This run uses the IHP SG13G2 PDK with a modified .lib file. The gates' delay, capacitance and power values were changed, so the results differ from those of the original IHP SG13G2. The other PDK files (.lef, .gds, wire RC) are unchanged.

`src/rtl/lsu_pkg.sv`:
```
// Shared constants, state encoding and access-legality helper for the LSU alignment unit.
package lsu_pkg;

  localparam logic [2:0] F3_B  = 3'b000;
  localparam logic [2:0] F3_H  = 3'b001;
  localparam logic [2:0] F3_W  = 3'b010;
  localparam logic [2:0] F3_BU = 3'b100;
  localparam logic [2:0] F3_HU = 3'b101;

  typedef enum logic [2:0] {
    S_IDLE,
    S_RD_ISSUE,
    S_RD_DATA,
    S_WR_ISSUE,
    S_RESP
  } lsu_state_t;

  // True when the access is misaligned for its size or uses an unsupported funct3.
  function automatic logic access_illegal(input logic write, input logic [2:0] f3,
                                          input logic [1:0] off);
    logic bad;
    bad = 1'b0;
    if (write) begin
      case (f3)
        F3_B:    bad = 1'b0;
        F3_H:    bad = off[0];
        F3_W:    bad = |off;
        default: bad = 1'b1;
      endcase
    end else begin
      case (f3)
        F3_B, F3_BU: bad = 1'b0;
        F3_H, F3_HU: bad = off[0];
        F3_W:        bad = |off;
        default:     bad = 1'b1;
      endcase
    end
    return bad;
  endfunction

endpackage

```
`src/rtl/lsu_lane.sv`:
```
// Byte/halfword lane logic: load extraction with extension, and store merge into an old word.
module lsu_lane
  import lsu_pkg::*;
(
  input  logic [31:0] old_word,
  input  logic [31:0] new_data,
  input  logic [2:0]  funct3,
  input  logic [1:0]  offset,
  output logic [31:0] load_data,
  output logic [31:0] store_word
);

  logic [7:0]  sel_byte;
  logic [15:0] sel_half;

  // Pick the addressed byte and halfword out of the memory word.
  always_comb begin
    sel_byte = '0;
    case (offset)
      2'd0: sel_byte = old_word[7:0];
      2'd1: sel_byte = old_word[15:8];
      2'd2: sel_byte = old_word[23:16];
      2'd3: sel_byte = old_word[31:24];
      default: sel_byte = '0;
    endcase
    sel_half = offset[1] ? old_word[31:16] : old_word[15:0];
  end

  // Extend the selected lane according to the load type.
  always_comb begin
    load_data = '0;
    case (funct3)
      F3_B:    load_data = {{24{sel_byte[7]}}, sel_byte};
      F3_BU:   load_data = {24'd0, sel_byte};
      F3_H:    load_data = {{16{sel_half[15]}}, sel_half};
      F3_HU:   load_data = {16'd0, sel_half};
      F3_W:    load_data = old_word;
      default: load_data = '0;
    endcase
  end

  // Merge the new byte/half into the old word; full words pass straight through.
  always_comb begin
    store_word = old_word;
    case (funct3)
      F3_B: begin
        case (offset)
          2'd0: store_word[7:0]   = new_data[7:0];
          2'd1: store_word[15:8]  = new_data[7:0];
          2'd2: store_word[23:16] = new_data[7:0];
          2'd3: store_word[31:24] = new_data[7:0];
          default: store_word = old_word;
        endcase
      end
      F3_H: begin
        if (offset[1]) store_word[31:16] = new_data[15:0];
        else           store_word[15:0]  = new_data[15:0];
      end
      default: store_word = new_data;
    endcase
  end

endmodule

```
`src/rtl/lsu_align.sv`:
```
// Load/store alignment unit in front of a word-only memory; SB/SH done as read-modify-write.
module lsu_align
  import lsu_pkg::*;
(
  input  logic        clk,
  input  logic        reset,
  input  logic        req_valid,
  input  logic        req_write,
  input  logic [2:0]  req_funct3,
  input  logic [31:0] req_addr,
  input  logic [31:0] req_wdata,
  output logic        req_ready,
  output logic        rsp_valid,
  output logic [31:0] rsp_rdata,
  output logic        rsp_misaligned,
  output logic        mem_write,
  output logic [31:0] mem_address,
  output logic [31:0] mem_wdata,
  input  logic [31:0] mem_rdata
);

  lsu_state_t  state, state_nxt;
  logic        write_q;
  logic [2:0]  f3_q;
  logic [31:0] addr_q;
  logic [31:0] wdata_q;
  logic [31:0] rdata_q;
  logic        mis_q;
  logic        req_err;
  logic [31:0] load_data;
  logic [31:0] store_word;

  assign req_err = access_illegal(req_write, req_funct3, req_addr[1:0]);

  lsu_lane u_lane (
    .old_word   (mem_rdata),
    .new_data   (wdata_q),
    .funct3     (f3_q),
    .offset     (addr_q[1:0]),
    .load_data  (load_data),
    .store_word (store_word)
  );

  // State register plus request capture and response data registers.
  always_ff @(posedge clk) begin
    if (reset) begin
      state   <= S_IDLE;
      write_q <= 1'b0;
      f3_q    <= '0;
      addr_q  <= '0;
      wdata_q <= '0;
      rdata_q <= '0;
      mis_q   <= 1'b0;
    end else begin
      state <= state_nxt;
      case (state)
        S_IDLE: begin
          if (req_valid) begin
            write_q <= req_write;
            f3_q    <= req_funct3;
            addr_q  <= req_addr;
            wdata_q <= req_wdata;
            if (req_err) begin
              rdata_q <= '0;
              mis_q   <= 1'b1;
            end
          end
        end
        S_RD_DATA: begin
          // Stores keep the merged word for WR_ISSUE; loads publish their result now.
          if (write_q) begin
            wdata_q <= store_word;
          end else begin
            rdata_q <= load_data;
            mis_q   <= 1'b0;
          end
        end
        S_WR_ISSUE: begin
          rdata_q <= '0;
          mis_q   <= 1'b0;
        end
        default: ;
      endcase
    end
  end

  // Next-state sequencing and memory/handshake outputs.
  always_comb begin
    state_nxt   = state;
    req_ready   = 1'b0;
    rsp_valid   = 1'b0;
    mem_write   = 1'b0;
    mem_address = {addr_q[31:2], 2'b00};
    mem_wdata   = '0;
    case (state)
      S_IDLE: begin
        req_ready   = 1'b1;
        mem_address = '0;
        if (req_valid) begin
          if (req_err)                        state_nxt = S_RESP;
          else if (req_write && req_funct3 == F3_W) state_nxt = S_WR_ISSUE;
          else                                state_nxt = S_RD_ISSUE;
        end
      end
      S_RD_ISSUE: state_nxt = S_RD_DATA;
      S_RD_DATA:  state_nxt = write_q ? S_WR_ISSUE : S_RESP;
      S_WR_ISSUE: begin
        // Gated by reset so an aborted access never reaches memory.
        mem_write = ~reset;
        mem_wdata = wdata_q;
        state_nxt = S_RESP;
      end
      S_RESP: begin
        rsp_valid = ~reset;
        state_nxt = S_IDLE;
      end
      default: state_nxt = S_IDLE;
    endcase
  end

  assign rsp_rdata      = rdata_q;
  assign rsp_misaligned = mis_q;

endmodule

```
`config.mk`:
```
export PLATFORM = ihp-sg13g2
export DESIGN_NAME = lsu_align
export DESIGN_NICKNAME = d
export VERILOG_FILES = /design/src/rtl/lsu_pkg.sv /design/src/rtl/lsu_lane.sv /design/src/rtl/lsu_align.sv
export SDC_FILE = /design/constraint.sdc
export NUM_CORES = 1
export LEC_CHECK = 0
export ABC_AREA = 1
export BUFFER_PORTS_ARGS = -buffer_cell sg13g2_buf_4
export CORE_MARGIN = 22
export CORE_UTILIZATION = 58
export DETAILED_ROUTE_END_ITERATION = 10
export LIB_FILES = /design/modified/sg13g2_stdcell_typ_1p20V_25C.lib
export PLACE_DENSITY = 0.93
export SLEW_MARGIN = 20
export SYNTH_ARGS = -nofsm -noshare
export SYNTH_HDL_FRONTEND = slang
export SYNTH_SLANG_ARGS = --single-unit
```
`constraint.sdc`:
```
create_clock -name clk -period 2.7 [get_ports clk]
set_clock_uncertainty 0.1 [all_clocks]
set_input_delay 0.135 -clock clk [delete_from_list [all_inputs] [get_ports clk]]
set_output_delay 0.135 -clock clk [all_outputs]
set_load 0.02 [all_outputs]
```
`ihp-sg13g2_excerpts/config.mk`:
```
# Some lines of ihp-sg13g2/config.mk
# A value set with ?= is a default, which the design's own settings replace.
export DONT_USE_CELLS += \
sg13g2_lgcp_1 \
sg13g2_sighold \
sg13g2_slgcp_1 \
sg13g2_dfrbp_2
export IO_PLACER_V ?= Metal2
export IO_PLACER_H ?= Metal3
export MIN_ROUTING_LAYER    ?= Metal2
export MAX_ROUTING_LAYER    ?= Metal5
```
`ihp-sg13g2_excerpts/tech.lef`:
```
# Some lines of ihp-sg13g2/lef/sg13g2_tech.lef
LAYER Metal1
  TYPE ROUTING ;
  DIRECTION HORIZONTAL ;
  PITCH 0.42 ;
  WIDTH 0.16 ;
END Metal1
LAYER Metal2
  TYPE ROUTING ;
  DIRECTION VERTICAL ;
  PITCH 0.48 ;
  WIDTH 0.20 ;
END Metal2
LAYER Metal3
  TYPE ROUTING ;
  DIRECTION HORIZONTAL ;
  PITCH 0.42 ;
  WIDTH 0.20 ;
END Metal3
LAYER Metal4
  TYPE ROUTING ;
  DIRECTION VERTICAL ;
  PITCH 0.48 ;
  WIDTH 0.20 ;
END Metal4
LAYER Metal5
  TYPE ROUTING ;
  DIRECTION HORIZONTAL ;
  PITCH 0.42 ;
  WIDTH 0.20 ;
END Metal5
# Some lines of ihp-sg13g2/lef/sg13g2_stdcell.lef
SITE CoreSite
  CLASS CORE ;
  SIZE 0.48 BY 3.78 ;
END CoreSite
```
`ihp-sg13g2_excerpts/setRC.tcl`:
```
# Some lines of ihp-sg13g2/setRC.tcl
# Resistance in kohm and capacitance in pF, per um of wire. Final timing uses extracted values instead.
set_layer_rc -layer Metal2 -resistance 2.53519E-03 -capacitance 1.69121E-04
set_layer_rc -layer Metal3 -resistance 1.54329E-03 -capacitance 1.82832E-04
set_layer_rc -layer Metal4 -resistance 6.31424E-04 -capacitance 1.66454E-04
set_layer_rc -layer Metal5 -resistance 6.84051E-04 -capacitance 8.57431E-05
set_wire_rc -signal -resistance 2.07259E-03 -capacitance 1.73072E-04
set_wire_rc -clock -resistance 2.48603E-03 -capacitance 1.44812E-04
```
`ihp-sg13g2_excerpts/modified/cells.lib`:
```
/* Modified .lib (not the original IHP SG13G2 values) */
/* An excerpt, not the whole library; the values are the modified ones that the flow read. Cells:
   for some kinds of gate, the type with the most total area after synthesis (run 1). It also covers
   part of the worst setup path after layout (run 1). Some of that path's arcs have their delay
   table, with only the index points near the path's slews and loads. Where several tables fit an
   arc's edges, the slowest sets its delay; tables that set no delay on this path are left out. The
   other tables are samples, cut to their first index points. Everything else is left out. */
/* /design/modified/sg13g2_stdcell_typ_1p20V_25C.lib (modified) */
library (sg13g2_stdcell_typ_1p20V_25C) {
  delay_model : table_lookup;
  capacitive_load_unit (1,pf);
  leakage_power_unit : "1pW";
  time_unit : "1ns";
  voltage_unit : "1V";
  nom_voltage : 1.2;
  power_lut_template (POWER_7x7ds1) {
    variable_1 : input_transition_time;
    variable_2 : total_output_net_capacitance;
  }
  lu_table_template (TIMING_DELAY_7x7ds1) {
    variable_1 : input_net_transition;
    variable_2 : total_output_net_capacitance;
  }
  power_lut_template (passive_POWER_7x1ds1) {
    variable_1 : input_transition_time;
  }
  cell (sg13g2_a21oi_1) {
    area : 9.072;
    cell_leakage_power : 85.8578;
    pin (Y) {
      direction : "output";
      function : "!((A1*A2)+B1)";
      timing () {
        related_pin : "B1";
        timing_sense : negative_unate;
        timing_type : combinational;
        when : "(A1 * !A2)";
        cell_rise (TIMING_DELAY_7x7ds1) {
          index_1 ("0.0966, 0.174, 0.3294");
          index_2 ("0.001, 0.0234");
          values ( \
            "0.0628973, 0.187545", \
            "0.0774953, 0.217116", \
            "0.0971881, 0.269926" \
          );
        }
      }
      internal_power () {
        related_pin : "B1";
        rise_power (POWER_7x7ds1) {
          index_1 ("0.0186, 0.0966");
          index_2 ("0.001, 0.0234");
          values ( \
            "0.00112444, 0.00134879", \
            "0.00109463, 0.00122401" \
          );
        }
      }
    }
    pin (A1) {
      direction : "input";
      capacitance : 0.002381;
    }
    pin (A2) {
      direction : "input";
      capacitance : 0.0024091;
    }
    pin (B1) {
      direction : "input";
      capacitance : 0.00227385;
    }
  }
  cell (sg13g2_and2_1) {
    area : 9.072;
    cell_leakage_power : 115.592;
    pin (X) {
      direction : "output";
      function : "(A*B)";
      timing () {
        related_pin : "A";
        timing_sense : positive_unate;
        timing_type : combinational;
        cell_rise (TIMING_DELAY_7x7ds1) {
          index_1 ("0.0186, 0.0966");
          index_2 ("0.001, 0.0234, 0.039");
          values ( \
            "0.0636456, 0.129679, 0.171634", \
            "0.0945477, 0.161515, 0.203397" \
          );
        }
      }
    }
    pin (A) {
      direction : "input";
      capacitance : 0.00195777;
    }
    pin (B) {
      direction : "input";
      capacitance : 0.00195281;
    }
  }
  cell (sg13g2_buf_1) {
    area : 7.2576;
    cell_leakage_power : 89.3568;
    pin (X) {
      direction : "output";
      function : "A";
    }
    pin (A) {
      direction : "input";
      capacitance : 0.00194652;
    }
  }
  cell (sg13g2_dfrbpq_1) {
    area : 48.9888;
    cell_leakage_power : 490.095;
    pin (Q) {
      direction : "output";
      function : "IQ";
      timing () {
        related_pin : "CLK";
        timing_sense : non_unate;
        timing_type : rising_edge;
        cell_fall (TIMING_DELAY_7x7ds1) {
          index_1 ("0.0186, 0.0966");
          index_2 ("0.001, 0.0234");
          values ( \
            "0.183599, 0.24885", \
            "0.228354, 0.293755" \
          );
        }
      }
    }
    pin (CLK) {
      direction : "input";
      capacitance : 0.00213265;
      internal_power () {
        rise_power (passive_POWER_7x1ds1) {
          index_1 ("0.0186, 0.0966, 0.174");
          values ( \
            "0.00740136, 0.00714254, 0.00716022" \
          );
        }
      }
    }
    pin (D) {
      direction : "input";
      capacitance : 0.00109311;
    }
    pin (RESET_B) {
      direction : "input";
      capacitance : 0.00391673;
    }
    ff (IQ,IQN) {
      clear : "RESET_B'";
      clocked_on : "CLK";
      next_state : "D";
    }
  }
  cell (sg13g2_dlygate4sd3_1) {
    area : 16.3296;
    pin (X) {
      direction : "output";
      function : "A";
      timing () {
        related_pin : "A";
        timing_sense : positive_unate;
        timing_type : combinational;
        cell_rise (TIMING_DELAY_7x7ds1) {
          index_1 ("0.0186, 0.0966");
          index_2 ("0.001, 0.0234, 0.039");
          values ( \
            "0.448566, 0.549842, 0.608137", \
            "0.50137, 0.602694, 0.660885" \
          );
        }
      }
    }
    pin (A) {
      direction : "input";
      capacitance : 0.00129151;
    }
  }
  cell (sg13g2_inv_1) {
    area : 5.4432;
    cell_leakage_power : 56.7029;
    pin (Y) {
      direction : "output";
      function : "!(A)";
      timing () {
        related_pin : "A";
        timing_sense : negative_unate;
        timing_type : combinational;
        cell_rise (TIMING_DELAY_7x7ds1) {
          index_1 ("0.0186, 0.0966");
          index_2 ("0.001, 0.0234");
          values ( \
            "0.0234438, 0.0967825", \
            "0.0454101, 0.145212" \
          );
        }
      }
    }
    pin (A) {
      direction : "input";
      capacitance : 0.00318287;
    }
  }
  cell (sg13g2_nand2_1) {
    area : 7.2576;
    cell_leakage_power : 43.8726;
    pin (Y) {
      direction : "output";
      function : "!(A*B)";
      timing () {
        related_pin : "B";
        timing_sense : negative_unate;
        timing_type : combinational;
        cell_fall (TIMING_DELAY_7x7ds1) {
          index_1 ("0.0186, 0.0966, 0.174");
          index_2 ("0.001, 0.0234");
          values ( \
            "0.0494359, 0.180727", \
            "0.0841691, 0.232735", \
            "0.104299, 0.276866" \
          );
        }
      }
    }
    pin (A) {
      direction : "input";
      capacitance : 0.00305909;
    }
    pin (B) {
      direction : "input";
      capacitance : 0.00315681;
    }
  }
  cell (sg13g2_nor2_1) {
    area : 7.2576;
    cell_leakage_power : 42.291;
    pin (Y) {
      direction : "output";
      function : "!(A+B)";
    }
    pin (A) {
      direction : "input";
      capacitance : 0.00288865;
    }
    pin (B) {
      direction : "input";
      capacitance : 0.00277311;
    }
  }
  cell (sg13g2_nor2b_1) {
    area : 9.072;
    pin (Y) {
      direction : "output";
      function : "!(A+!B_N)";
      timing () {
        related_pin : "B_N";
        timing_sense : positive_unate;
        timing_type : combinational;
        cell_rise (TIMING_DELAY_7x7ds1) {
          index_1 ("0.0186, 0.0966, 0.174");
          index_2 ("0.001, 0.0234, 0.039");
          values ( \
            "0.0704528, 0.199135, 0.287134", \
            "0.10332, 0.232245, 0.320515", \
            "0.124449, 0.253551, 0.341789" \
          );
        }
      }
    }
    pin (A) {
      direction : "input";
      capacitance : 0.00277731;
    }
    pin (B_N) {
      direction : "input";
      capacitance : 0.00215263;
    }
  }
  cell (sg13g2_o21ai_1) {
    area : 9.072;
    cell_leakage_power : 58.2544;
    pin (Y) {
      direction : "output";
      function : "!((A1+A2)*B1)";
      timing () {
        related_pin : "A1";
        timing_sense : negative_unate;
        timing_type : combinational;
        cell_rise (TIMING_DELAY_7x7ds1) {
          index_1 ("0.0186, 0.0966, 0.174");
          index_2 ("0.001, 0.0234");
          values ( \
            "0.0608258, 0.203501", \
            "0.086767, 0.232989", \
            "0.103634, 0.258226" \
          );
        }
      }
      internal_power () {
        related_pin : "B1";
        rise_power (POWER_7x7ds1) {
          index_1 ("0.0186, 0.0966, 0.174");
          index_2 ("0.001, 0.0234, 0.039");
          values ( \
            "0.000880331, 0.00114729, 0.00114333", \
            "0.000800608, 0.0010246, 0.00104486", \
            "0.000877684, 0.000949406, 0.00102029" \
          );
        }
      }
    }
    pin (A1) {
      direction : "input";
      capacitance : 0.00333783;
    }
    pin (A2) {
      direction : "input";
      capacitance : 0.00330719;
    }
    pin (B1) {
      direction : "input";
      capacitance : 0.00317753;
    }
  }
  cell (sg13g2_or2_1) {
    area : 9.072;
    cell_leakage_power : 78.1286;
    pin (X) {
      direction : "output";
      function : "(A+B)";
      timing () {
        related_pin : "A";
        timing_sense : positive_unate;
        timing_type : combinational;
        cell_rise (TIMING_DELAY_7x7ds1) {
          index_1 ("0.0186, 0.0966");
          index_2 ("0.001, 0.0234");
          values ( \
            "0.0445297, 0.0966494", \
            "0.073889, 0.126422" \
          );
        }
      }
    }
    pin (A) {
      direction : "input";
      capacitance : 0.00192563;
    }
    pin (B) {
      direction : "input";
      capacitance : 0.00179175;
    }
  }
  cell (sg13g2_tiehi) {
    area : 7.2576;
    cell_leakage_power : 37.743;
    pin (L_HI) {
      direction : "output";
      function : "1";
    }
  }
}
```
The following results are with the modified .lib, not the original.
# --- Yosys cells after proc, flatten, opt, wreduce, memory -nomap -nowiden ---
# Index checks and enable logic that the tools add are counted.
# W data, S select, Z words.
totals:
  out_inout_bits: 100
  regBits: 104
  word_cells: 81
classes:
  muxes: 34
  reduce_logical: 15
  eq_ne: 22
  bitwise: 1
ops:
  columns: ["operator", "n"]
  rows:
  - ["$mux W32", 7]
  - ["$pmux W32 S5", 1]
  - ["$pmux W32 S2", 2]
  - ["$pmux W32 S3", 1]
  - ["$mux W16", 3]
  - ["$mux W8", 4]
  - ["$pmux W8 S4", 1]
  - ["$eq A3 B3 Y1 const B", 5]
  - ["$eq A3 B2 Y1 const B", 4]
  - ["$pmux W3 S4", 1]
  - ["$eq A3 B1 Y1 const B", 3]
  - ["$logic_not A3 Y1", 3]
  - ["$mux W3", 3]
  - ["$pmux W1 S3", 3]
  - ["$ne A2 B2 Y1 const B", 4]
  - ["$reduce_and A4 Y1", 2]
  - ["$mux W1", 7]
  - ["$ne A3 B3 Y1 const B", 2]
  - ["$reduce_and A6 Y1", 1]
  - ["$reduce_or A2 Y1", 3]
  - ["$reduce_and A5 Y1", 1]
  - ["$eq A2 B2 Y1 const B", 2]
  - ["$ne A3 B1 Y1 const B", 1]
  - ["$reduce_bool A3 Y1", 1]
  - ["7 further kinds", 7]

# --- Longest topological paths before layout ---
# Gate-level depths: netlist (run 1).
depth:
  word_depth: 7
  depth_mapped: 12

# --- By module ---
# From an unflattened synthesis (run 1), not the netlist that was laid out.
hier_totals:
  hier_cells: 957
  hier_area_um2: 13165.6
by_module_without_submodules:
  columns: ["mod", "area_each_um2", "instances", "cells_each"]
  rows:
  - ["lsu_align", 10400.1, 1, 665]
  - ["lsu_lane", 2765.5, 1, 292]

# --- Worst setup path after synthesis (run 1) ---
# OpenSTA, ideal clock, no wires.
synth_path:
  path_type: "register to register"
  from: "register state[0]"
  to: "register wdata_q[5]"
  required_time_ns: 2.460
  path_stages_with_launch: 13
  setup_slack_ns: 1.251
  period_less_slack_ns: 1.449
  setup_time_ns: 0.140
  arrival_ns: 1.209
  cell_sequence: "dfrbpq_1 > buf_4 > nor2_2 > nand2_2 > buf_4 > nor2_2 > a21oi_2 > buf_4 > or2_1 > nor2_2 > buf_8 > nand2_2 > nor2b_1"
synth_between:
  elab_chain_len: 3
  word_cells_on_any_way: 10
  classes_between: "eq/ne: 6; mux: 1; reduce/logical: 3"
synth_rtl:
  columns: ["element", "line", "source"]
  rows:
  - ["from (decl)", "lsu_align.sv:22", "lsu_state_t state, state_nxt;"]
  - ["from (signal assigned)", "lsu_align.sv:55", "state <= state_nxt;"]
  - ["$eq A3 B2 Y1 or $logic_not A3 Y1 (tied branches)", "lsu_align.sv:56", "case (state)"]
  - ["$ne A3 B1 Y1 (no source line), or another cell as far along", null, null]
  - ["$reduce_and A6 Y1 (no source line)", null, null]
  - ["to (signal assigned)", "lsu_align.sv:62", "wdata_q <= req_wdata;"]
  - ["to (signal assigned)", "lsu_align.sv:72", "wdata_q <= store_word;"]
  - ["to (decl)", "lsu_align.sv:26", "logic [31:0] wdata_q;"]
# Parallel ways exist; a longest one is shown, timed or not.
# A chain may end at the register's enable or synchronous reset.

# --- Final worst setup path (run 1) ---
layout_path:
  from: "register state[2]"
  to: "register wdata_q[30]"
layout_between:
  elab_chain_len: 3
  word_cells_on_any_way: 8
  classes_between: "eq/ne: 4; mux: 1; reduce/logical: 3"
layout_rtl:
  columns: ["element", "line"]
  rows:
  - ["$eq A3 B2 Y1 or $logic_not A3 Y1 (tied branches)", "lsu_align.sv:56"]
  - ["$ne A3 B1 Y1 (no source line), or another cell as far along", null]
  - ["$reduce_and A4 Y1 (no source line)", null]
# Parallel ways exist; a longest one is shown, timed or not.

# --- Use of the excerpt's cells after synthesis (run 1) ---
synth_cells_by_type:
  columns: ["cell", "n", "area_um2"]
  rows:
  - ["dfrbpq_1", 104, 5094.8]
  - ["a21oi_1", 205, 1859.8]
  - ["o21ai_1", 106, 961.6]
  - ["inv_1", 162, 881.8]
  - ["nor2_1", 109, 791.1]
  - ["nor2b_1", 72, 653.2]
  - ["buf_1", 41, 297.6]
  - ["nand2_1", 28, 203.2]
  - ["and2_1", 1, 9.1]
  - ["or2_1", 1, 9.1]
  - ["tiehi", 1, 7.3]
  - ["types not in the excerpt (16)", 68, 772.9]
  - ["all cells", 898, 11541.3]

# --- Cell delays on the worst setup path of the routed design (run 1) ---
# With extracted wires. A load is pins plus wire; the timer also models wire resistance, so a delay can differ from the table's value at that load.
layout_path_start:
  path_type: "register to register"
  launch_clk_at_ns: 0.3677
layout_arcs:
  columns: ["cell", "arc", "edge_in_out", "input_wire_delay_ns", "in_slew_ns", "load_pF", "cell_delay_ns"]
  rows:
  - ["dfrbpq_1", "CLK to Q", "rise to fall", 0.0000, 0.0381, 0.0095, 0.2196]
  - ["inv_1", "A to Y", "fall to rise", 0.0000, 0.0451, 0.0179, 0.0929]
  - ["nand2_1", "B to Y", "rise to fall", 0.0001, 0.0942, 0.0143, 0.1707]
  - ["nor2_2", "B to Y", "fall to rise", 0.0001, 0.1353, 0.0281, 0.1588]
  - ["buf_4", "A to X", "rise to rise", 0.0001, 0.1392, 0.0478, 0.2182]
  - ["a21oi_2", "B1 to Y", "rise to fall", 0.0013, 0.0853, 0.0247, 0.0669]
  - ["buf_1", "A to X", "fall to fall", 0.0004, 0.0902, 0.0230, 0.1795]
  - ["buf_1", "A to X", "fall to fall", 0.0001, 0.1021, 0.0252, 0.1916]
  - ["buf_1", "A to X", "fall to fall", 0.0004, 0.1098, 0.0311, 0.2118]
  - ["a21oi_1", "B1 to Y", "fall to rise", 0.0001, 0.1331, 0.0051, 0.0939]
  - ["nor2b_1", "B_N to Y", "rise to rise", 0.0000, 0.0744, 0.0053, 0.1189]
  - ["dlygate4sd3_1", "A to X", "rise to rise", 0.0000, 0.0730, 0.0099, 0.5257]
  - ["nor2b_1", "A to Y", "rise to fall", 0.0002, 0.0773, 0.0023, 0.0411]
layout_capture:
  arrival_ns: 2.6602
  required_time_ns: 2.8409
  setup_slack_ns: 0.1806

The following results are with the modified .lib, not the original.
==> results of run 1 <==
[state kept, by name, indices dropped and copies added, names as in the netlist]
signal	cells
addr_q	32
rsp_rdata	32
wdata_q	32
f3_q	3
state	3
rsp_misaligned	1
write_q	1
[worst reg2reg max path: stages (launching register included)]
cell           delay, ns
dfrbpq_1            0.22
inv_1               0.09
nand2_1             0.17
nor2_2              0.16
buf_4               0.22
a21oi_2             0.07
buf_1               0.18
buf_1               0.19
buf_1               0.21
a21oi_1             0.09
nor2b_1             0.12
dlygate4sd3_1       0.53
nor2b_1             0.04
[power breakdown]
part | switching, mW | internal [mW]
Combinational | 0.376 | 0.224
Sequential | 0.0412 | 1.48
Clock | 0.422 | 0.691
Total | 0.839 | 2.40
[final cells by class]
| cell class | instances | area, sq um |
|---|---|---|
| flip-flops and latches | 104 | 5090 |
| clock buffers | 25 | 822 |
| multi-input cells | 564 | 4990 |
| inverters | 166 | 911 |
| repair buffers | 372 | 4910 |
| fillers | 579 | 2170 |
| tie cells | 106 | 769 |
[placed cells by master (no fill, tap or decap), types with 2 or more instances in the layout]
master,instances
inv_1,162
a21oi_1,205
dfrbpq_1,104
nor2_1,109
buf_1,88
nor2_2,9
nand2_1,28
buf_4,201
dlygate4sd3_1,83
inv_2,4
tiehi,104
nor4_1,3
o21ai_1,106
buf_2,8
nor2b_1,72
tielo,2
a221oi_1,13
buf_16,16
a22oi_1,2
nand2_2,4
nor3_1,6
[routing by layer]
layer	routed length, um	share of wire
Metal2	18600	0.49
Metal3	15000	0.40
Metal4	3950	0.10
Metal5	70	0.0019
[logic make-up after synthesis]
family | Yosys count
buf+inv | 228
compound gates | 328
other cells | 2
flops | 104
simple gates | 236
[path summary, 6_finish.rpt]
| check | from | end |
|---|---|---|
| worst min-delay path | mem_rdata[31] | wdata_q[31]$_SDFFE_PP0P_ |
| worst max-delay path | state[2]$_SDFFE_PP0P_ | wdata_q[30]$_SDFFE_PP0P_ |
| worst min register to register | rsp_rdata[15]$_SDFFE_PP0P_ | rsp_rdata[15]$_SDFFE_PP0P_ |
| worst max register to register | state[2]$_SDFFE_PP0P_ | wdata_q[30]$_SDFFE_PP0P_ |
[timing repair]
item                       4_1_cts  5_1_grt
setup endpoints to repair        0        1
hold buffers                    83        0
hold endpoints to repair        72        0
resized for setup                0        1
==> summary.txt, run 1 <==
placed cell count: 1,229
CP Max Fanout: 8
largest net degree at the start of global routing: 17
Core ar.: 19,700 sq um
DP Area: 15,300 sq um
Power per Cell Area: 185 nW/um^2
fin area: 17,500 sq um
register area share after synthesis: 0.441
Final Hold Fails: 0
Final period util: 0.933
share of layout cells above drive strength 1: 0.183
CP Depth: 12
Synth cell types: 27
largest family of logic cells by synthesized area: compound AO/OA/AOI/OAI gates
die area: 34,200 sq um
Metal3 usage: 0.196
Iter 0 DRT Violations: 709
CP most frequent cell: buf_1
Worst Path Buf+Inv: 6
critical path arrival: 2.66 ns
r2r setup slk: 0.18 ns
RSZ-0062 raised after global routing: false
vias in the first global route: 7,420
Post-Syn Area: 11,500 sq um
total CTS buffers: 17
Hold Crit Depth: 5
Port Buf Inserts: 200
compound-cell area share of the yosys netlist: 0.265
Final HPWL DP: 25,700 um
max cap viols: 0
clock latency on the worst-skew pair: 0.37 ns
post-synthesis mux area share: 0
Crit. End Element: flop
first-pass GRT wire length: 55,400 um
Synth top cells by count: a21oi_1, inv_1, nor2_1, o21ai_1, dfrbpq_1
Die Wd: 185 um
P_leak: 246 nW
crit path cell chain: inv_1 > nand2_1 > nor2_2 > buf_4 > a21oi_2 > buf_1 > buf_1 > buf_1 > a21oi_1 > nor2b_1 > dlygate4sd3_1 > nor2b_1
clock sinks: 104
Hold Slack: 0.0230 ns
Worst Tran Pin Value: 0.361 ns
Power Total: 3.24 mW
slowest CP cell: dlygate4sd3_1
setup violators final: 0
fin crit period: 2.52 ns
clock tree buffer depth: 2
element type at the critical path start: flop
Setup CP Type: flop to flop
Metal4 GRT Util: 0.0193
Pre-Repair DR Iteration Count: 5
CTS tree: done
worst hold path class: input pin to flop
GRT Util Overall: 0.146
Simple-Gate Fraction of Synth Area: 0.167
synth top area cells: dfrbpq_1, a21oi_1, o21ai_1
initial antenna violation count: 0
worst relative slew slack: 0.856
n_diodes: 0
Area growth syn-to-layout: 51.6%
Fin Setup TNS: 0 ns
mean area per synthesized cell: 12.9 sq um
initial core utilization: 0.587
Post-Route WL: 37,700 um
pins over their fanout limit: 1
setup bufs post-CTS: 0
post-synthesis xor/xnor area fraction: 0
# rows: 37
CTS H-Tree Depth: 4
status: complete, but fails checks
Peak Freq: 397 MHz
Seq cells post-synth: 104
utilization after layout: 0.890
VDD IR max: 2910 uV
Post-DRT Antenna Nets: 0
IO Pins: 203
most common cell in the netlist: a21oi_1
gr ovfl total: 0
setup slack after layout: 0.181 ns
post-synth top area cell: dfrbpq_1
GPL Wtd Cong: 0.593
max-slew violations: 0
chip height: 185 um
R2R depth: 12
max incr delay on CP: 0.53 ns
drt wl/cell: 28.2 um
failing checks: fanout limit
CTS clock-pin slew for the worst setup and hold paths: 0.04 ns
post-DR vias/cell: 5.93
DP Worst Slack: 0.809 ns
via count: 7,929
Metal2 Usage GRT: 0.396
Non-Filler Instances: 1,337
drt drc: 0
delay-heaviest family, CP: buffers and inverters
post-synth top area share: 0.441
final layout net count: 1,434
Yosys warnings: 1
GR peak layer: Metal2
dominant synthesized flop cell: dfrbpq_1
Root Buffer Master: buf_8
Cells after Synth: 898
n_taps: 0
Critical Path RT: 2.84 ns
Note: power is estimated with default switching activity, not from simulation.
==> run 2, diff against run 1 <==
--- a/config.mk
+++ b/config.mk
@@ -8,10 +8,10 @@
 export ABC_AREA = 1
 export BUFFER_PORTS_ARGS = -buffer_cell sg13g2_buf_4
 export CORE_MARGIN = 22
-export CORE_UTILIZATION = 58
+export CORE_UTILIZATION = 54
 export DETAILED_ROUTE_END_ITERATION = 10
 export LIB_FILES = /design/modified/sg13g2_stdcell_typ_1p20V_25C.lib
-export PLACE_DENSITY = 0.93
+export PLACE_DENSITY_LB_ADDON = 0.08
 export SLEW_MARGIN = 20
 export SYNTH_ARGS = -nofsm -noshare
 export SYNTH_HDL_FRONTEND = slang
==> constraint.sdc (replaced) <==
create_clock -name clk -period 2.74 [get_ports clk]
set_clock_uncertainty 0.1 [all_clocks]
set_input_delay 0.137 -clock clk [delete_from_list [all_inputs] [get_ports clk]]
set_output_delay 0.137 -clock clk [all_outputs]
set_load 0.02 [all_outputs]
The following results are with the modified .lib, not the original.
==> run 2 against run 1 <==
Compared with the run above:
- the run still ends with fanout limit unresolved
- sequential cell count is the same
- sequential share of layout area grew 0.085 points
- critical path depth shrank 3
- routed wire length is 9.5% lower
- non-clock buffer count down 5
- clock-buffer cell count unchanged
- via count decreased by 6.7%
- design area down 0.29%
- worst setup slack gained 0.24 ns
- first-iteration DRC count fell by 17%
- combinational power shrank 5.0%
- highest routed layer unchanged
==> summary.txt, run 2 (synthesis gave the netlist of run 1 again) <==
status: complete, but fails checks
failing checks: fanout limit
R2R Path Start: state[0]$_SDFFE_PP0P_
die area: 36,200 sq um (+5.6%)
drt drc: 0 (unchanged)
post-DR vias/cell: 5.55 (-6.4%)
worst hold endpoint: rsp_rdata[15]$_SDFFE_PP0P_
final layout net count: 1,429 (-0.35%)
Power Total: 3.15 mW (-2.8%)
Crit. End Element: flop
vias in the first global route: 7,333 (-1.2%)
most frequent cells in the layout: a21oi_1, buf_4, inv_1, nor2_1, o21ai_1
delay-heaviest family, CP: buffers and inverters
Iter 0 DRT Violations: 590 (-17%)
Pre-Repair DR Iteration Count: 5 (unchanged)
Core ar.: 21,000 sq um (+6.6%)
pins over their fanout limit: 1 (unchanged)
worst relative slew slack: 0.827 (-0.0296)
Port Buf Inserts: 200 (unchanged)
Final Hold Fails: 0 (unchanged)
GRT Util Overall: 0.126 (-0.0200)
Post-Route WL: 34,100 um (-9.5%)
clock sinks: 104 (unchanged)
slowest CP cell: dlygate4sd3_1
DR WL Metal3: 14,600 um (-2.8%)
n_taps: 0 (unchanged)
Hold Crit Depth: 6 (+1)
Worst Path Buf+Inv: 5 (-1)
via count: 7,395 (-6.7%)
CTS tree: done
Critical Path RT: 2.86 ns (+0.02 ns)
Die Wd: 190 um (+2.8%)
r2r setup slk: 0.42 ns (+0.24 ns)
setup violators final: 0 (unchanged)
Setup CP Type: flop to flop
# rows: 38 (+2.7%)
fin crit period: 2.32 ns (-0.197 ns)
drt wl/cell: 25.6 um (-9.1%)
GPL Wtd Cong: 0.606 (+2.3%)
Post-DRT Antenna Nets: 0 (unchanged)
CP Max Fanout: 8 (unchanged)
first-pass GRT wire length: 51,500 um (-7.1%)
Final period util: 0.847 (-0.0856)
IO Pins: 203 (unchanged)
RSZ-0062 raised after global routing: false
fin area: 17,400 sq um (-0.29%)
worst hold path class: input pin to flop
share of layout cells above drive strength 1: 0.184 (+0.000688)
CTS clock-pin slew for the worst setup and hold paths: 0.04 ns (about the same)
VDD IR max: 6460 uV (+120%)
utilization after layout: 0.832 (-0.0572)
Metal2 WL: 17,100 um (-8.4%)
Power per Cell Area: 180 nW/um^2 (-2.5%)
CTS H-Tree Depth: 4 (unchanged)
Metal4 wire len: 2360 um (-40%)
Worst Tran Pin Value: 0.435 ns (+0.0742 ns)
CP most frequent cell: buf_1
element type at the critical path start: flop
Final HPWL DP: 25,600 um (-0.32%)
max-slew violations: 0 (unchanged)
crit path cell chain: nor2_2 > nand2_2 > buf_1 > buf_1 > buf_1 > buf_1 > a21oi_1 > a21oi_1 > dlygate4sd3_1
largest net degree at the start of global routing: 17 (unchanged)
P_leak: 281 nW (+14%)
initial core utilization: 0.551 (-0.0361)
max incr delay on CP: 0.50 ns (-0.03 ns)
max cap viols: 0 (unchanged)
r2r endpoint: wdata_q[19]$_SDFFE_PP0P_
R2R depth: 9 (-3)
Fin Setup TNS: 0 ns (unchanged)
gr ovfl total: 0 (unchanged)
clock tree buffer depth: 2 (unchanged)
chip height: 190 um (+2.8%)
n_diodes: 0 (unchanged)
Peak Freq: 431 MHz (+8.5%)
HP Start: mem_rdata[15]
commonest non-fill, non-tap cell in the layout: a21oi_1
initial antenna violation count: 0 (unchanged)
Hold Slack: 0.0147 ns (-0.00823 ns)
Root Buffer Master: buf_8
DP Area: 15,300 sq um (-0.19%)
total CTS buffers: 17 (unchanged)
clock latency on the worst-skew pair: 0.37 ns (about the same)
critical path arrival: 2.45 ns (-0.21 ns)
Area growth syn-to-layout: 51.2%
## run 2: cell count changes in the layout (fill, tap and decap cells not counted)
cell / delta
buf_2: +1
buf_1: -4
dlygate4sd3_1: -1
buf_4: -1
## run 2: what timing repair did
action,4_1_cts,5_1_grt
hold buffers,82,0
setup buffers,0,0
resized for setup,0,0
endpoints found under the hold margin,72,0
## run 2: tightest hold or removal path: stages
cell	delay [ns]
buf_4	0.08
a21o_1	0.10
a21oi_1	0.04
nor2_1	0.03
a21oi_1	0.04
nor2_1	0.03
## run 2: how the worst max path moves through the flow
stage                          start                       end  slack [ns]  cells past startpoint
2_1_floorplan  state[0]$_SDFFE_PP0P_   wdata_q[5]$_SDFFE_PP0P_        1.29                     12
3_3_place_gp   state[0]$_SDFFE_PP0P_   addr_q[22]$_SDFFE_PP0P_        0.94                      9
3_5_place_dp   state[0]$_SDFFE_PP0P_   addr_q[22]$_SDFFE_PP0P_        0.86                      9
4_1_cts        state[0]$_SDFFE_PP0P_  wdata_q[22]$_SDFFE_PP0P_        0.52                     10
5_1_grt        state[2]$_SDFFE_PP0P_             mem_wdata[31]        0.28                      8
6_report       state[0]$_SDFFE_PP0P_  wdata_q[19]$_SDFFE_PP0P_        0.42                      9
## run 2: layout make-up
type	count	area, sq um
Clock buffer	25	822
Multi-Input combinational cell	564	4990
Sequential cell	104	5090
Timing Repair Buffer	367	4860
Tie cell	106	769
Fill cell	830	3510
Inverter	166	911
## run 2: power by group
group,switching [mW],internal [mW]
sequential,0.0391,1.46
clock,0.396,0.681
combinational,0.352,0.218
## run 2: per-layer routing
| metal | vias up | track usage | part of all wire |
|---|---|---|---|
| Metal1 | 3725 | - | - |
| Metal3 | 332 | 0.189 | 0.43 |
| Metal4 | 9 | 0.00944 | 0.069 |
| Metal2 | 3329 | 0.322 | 0.50 |
| Metal5 | - | 0 | 0.0022 |
## run 2: metrics by stage
step | std cells | setup slack [ns]
final | 1332 | 0.418
after global routing | 1332 | 0.279
after CTS | 1332 | 0.523
after detailed placement | 1225 | 0.858
after global placement | 1225 | 0.940
after floorplan | 1002 | 1.29
==> run 3, diff against run 2 <==
--- a/config.mk
+++ b/config.mk
@@ -8,7 +8,7 @@
 export ABC_AREA = 1
 export BUFFER_PORTS_ARGS = -buffer_cell sg13g2_buf_4
 export CORE_MARGIN = 22
-export CORE_UTILIZATION = 54
+export CORE_UTILIZATION = 49
 export DETAILED_ROUTE_END_ITERATION = 10
 export LIB_FILES = /design/modified/sg13g2_stdcell_typ_1p20V_25C.lib
 export PLACE_DENSITY_LB_ADDON = 0.08
==> constraint.sdc (replaced) <==
create_clock -name clk -period 2.1 [get_ports clk]
set_clock_uncertainty 0.1 [all_clocks]
set_input_delay 0.105 -clock clk [delete_from_list [all_inputs] [get_ports clk]]
set_output_delay 0.105 -clock clk [all_outputs]
set_load 0.02 [all_outputs]
The following results are with the modified .lib, not the original.
==> run 3 against run 2 <==
Compared with the run above:
- the flow still finishes with violations (fanout limit)
- non-clock buffer count is 34 higher
- routed wire length down 1.2%
- register-to-register slack got worse by 0.34 ns
- utilization is 5.8 points lower
- sequential cell count did not move
==> summary.txt, run 3 (synthesis gave the netlist of run 1 again) <==
status: complete, but fails checks
failing checks: fanout limit
chip height: 197 um (+3.8%)
GRT Util Overall: 0.115 (-0.0111)
CTS H-Tree Depth: 4 (unchanged)
RSZ-0062 raised after global routing: true
internal power: 3.10 mW (+31%)
Worst Path Buf+Inv: 4 (-1)
drt wl/cell: 24.7 um (-3.6%)
Final period util: 0.962 (+0.114)
max cap viols: 0 (unchanged)
Iter 0 DRT Violations: 423 (-28%)
clock sinks: 104 (unchanged)
Worst Tran Pin Value: 0.369 ns (-0.0658 ns)
Post-Route WL: 33,700 um (-1.2%)
delay-heaviest family, CP: buffers and inverters
DP Area: 15,300 sq um (+0.29%)
combinational share of power: 0.184 (+0.003)
crit path cell chain: nor2_1 > nand2_1 > nor2_2 > a21oi_2 > buf_2 > buf_1 > a21oi_1 > inv_1 > a21oi_1 > dlygate4sd3_1
Root Buffer Master: buf_8
final layout net count: 1,463 (+2.4%)
clock tree buffer depth: 2 (unchanged)
Reg power frac: 0.475 (-0.002)
Post-DRT Antenna Nets: 0 (unchanged)
worst relative slew slack: 0.853 (+0.0262)
fill count: 973 (+17%)
max incr delay on CP: 0.50 ns (about the same)
vias in the first global route: 7,327 (-0.082%)
Core ar.: 23,200 sq um (+10%)
n_taps: 0 (unchanged)
Die Wd: 197 um (+3.8%)
gr ovfl total: 0 (unchanged)
GPL Wtd Cong: 0.607 (about the same)
Pre-Repair DR Iteration Count: 5 (unchanged)
max-slew violations: 0 (unchanged)
worst hold path class: input pin to flop
Clock Power Share: 0.341 (about the same)
utilization after layout: 0.774 (-0.0580)
largest net degree at the start of global routing: 17 (unchanged)
setup violators final: 0 (unchanged)
R2R Path Start: state[0]$_SDFFE_PP0P_
Final HPWL DP: 25,900 um (+0.86%)
initial antenna violation count: 0 (unchanged)
CP most frequent cell: a21oi_1
CP startpoint: state[0]$_SDFFE_PP0P_
critical path arrival: 2.15 ns (-0.30 ns)
total CTS buffers: 17 (unchanged)
# rows: 40 (+5.3%)
DR WL Metal3: 14,500 um (-0.68%)
CTS tree: done
drt drc: 0 (unchanged)
element type at the critical path start: flop
P_leak: 357 nW (+27%)
Psw: 1.02 mW (+30%)
clock latency on the worst-skew pair: 0.38 ns (about the same)
CTS clock-pin slew for the worst setup and hold paths: 0.04 ns (about the same)
Area growth syn-to-layout: 55.4%
n_diodes: 0 (unchanged)
post-DR vias/cell: 5.35 (-3.6%)
commonest non-fill, non-tap cell in the layout: a21oi_1
Metal4 wire len: 1680 um (-29%)
fin area: 17,900 sq um (+2.8%)
Crit. End Element: flop
HP Start: mem_rdata[16]
Final Hold Fails: 0 (unchanged)
Power per Cell Area: 230 nW/um^2 (+28%)
slowest CP cell: dlygate4sd3_1
fin crit period: 2.02 ns (-0.303 ns)
Critical Path RT: 2.23 ns (-0.63 ns)
Peak Freq: 495 MHz (+15%)
Setup CP Type: flop to flop
Metal2 WL: 17,500 um (+2.6%)
first-pass GRT wire length: 50,500 um (-1.9%)
Sw Share: 0.248 (-0.00182)
Port Buf Inserts: 200 (unchanged)
die area: 39,000 sq um (+7.8%)
via count: 7,312 (-1.1%)
pins over their fanout limit: 1 (unchanged)
most frequent cells in the layout: a21oi_1, buf_4, inv_1, nor2_1, o21ai_1
initial core utilization: 0.499 (-0.0521)
share of layout cells above drive strength 1: 0.191 (+0.00713)
IO Pins: 203 (unchanged)
VDD IR max: 6980 uV (+8.1%)
CP Max Fanout: 8 (unchanged)
## run 3: path summary, 6_finish.rpt
kind                                endpoint  slack [ns]  depth (start not counted)
hold / removal    rsp_rdata[16]$_SDFFE_PP0P_        0.01                          5
setup reg to reg    wdata_q[20]$_SDFFE_PP0P_        0.08                         10
hold reg to reg    rsp_rdata[8]$_SDFFE_PP0P_        0.24                          2
setup / recovery    wdata_q[20]$_SDFFE_PP0P_        0.08                         10
## run 3: final cells by class
type	count	area, sq um	share of cell area
Multi-Input combinational cell	564	5000	0.279
Clock buffer	25	822	0.0458
Sequential cell	104	5100	0.284
Timing Repair Buffer	401	5330	0.297
Tie cell	106	769	0.0429
Inverter	166	913	0.0509
## run 3: power by group through the flow
stage	sequential (mW)	combinational (mW)	clock (mW)
finish	1.96	0.760	1.41
global route	1.97	0.842	1.50
global placement	1.98	0.614	0
detailed placement	1.98	0.627	0
CTS	1.96	0.728	1.43
floorplan	1.96	0.381	0
## run 3: worst min-delay path: stages
cell,delay [ns]
buf_4,0.08
inv_1,0.07
nor2_1,0.05
o21ai_1,0.10
a21oi_1,0.05
## run 3: routing by layer
metal,vias up,part of all wire,GRT usage
Metal1,3791,-,-
Metal3,261,0.43,0.177
Metal5,-,0.00021,0
Metal2,3258,0.52,0.292
Metal4,2,0.050,0.00435
## run 3: timing repair
action                                 in CTS  in global routing
setup buffers                               0                  8
hold buffers                              101                  1
setup endpoints to repair                   0                 37
endpoints found under the hold margin      85                  1
gates resized for setup                     0                 18
## run 3: metrics by stage
stage | power, mW | worst slack (ns) | hold slack (ns) | TNS, ns | instances
floorplan | 2.34 | 0.651 | 0.105 | 0 | 1002
global placement | 2.59 | 0.401 | 0.188 | 0 | 1231
detailed placement | 2.61 | 0.334 | 0.192 | 0 | 1231
CTS | 4.12 | 0.00875 | 0.000944 | 0 | 1357
global route | 4.31 | -0.103 | 0.00435 | -1.68 | 1366
finish | 4.13 | 0.0807 | 0.0113 | 0 | 1366
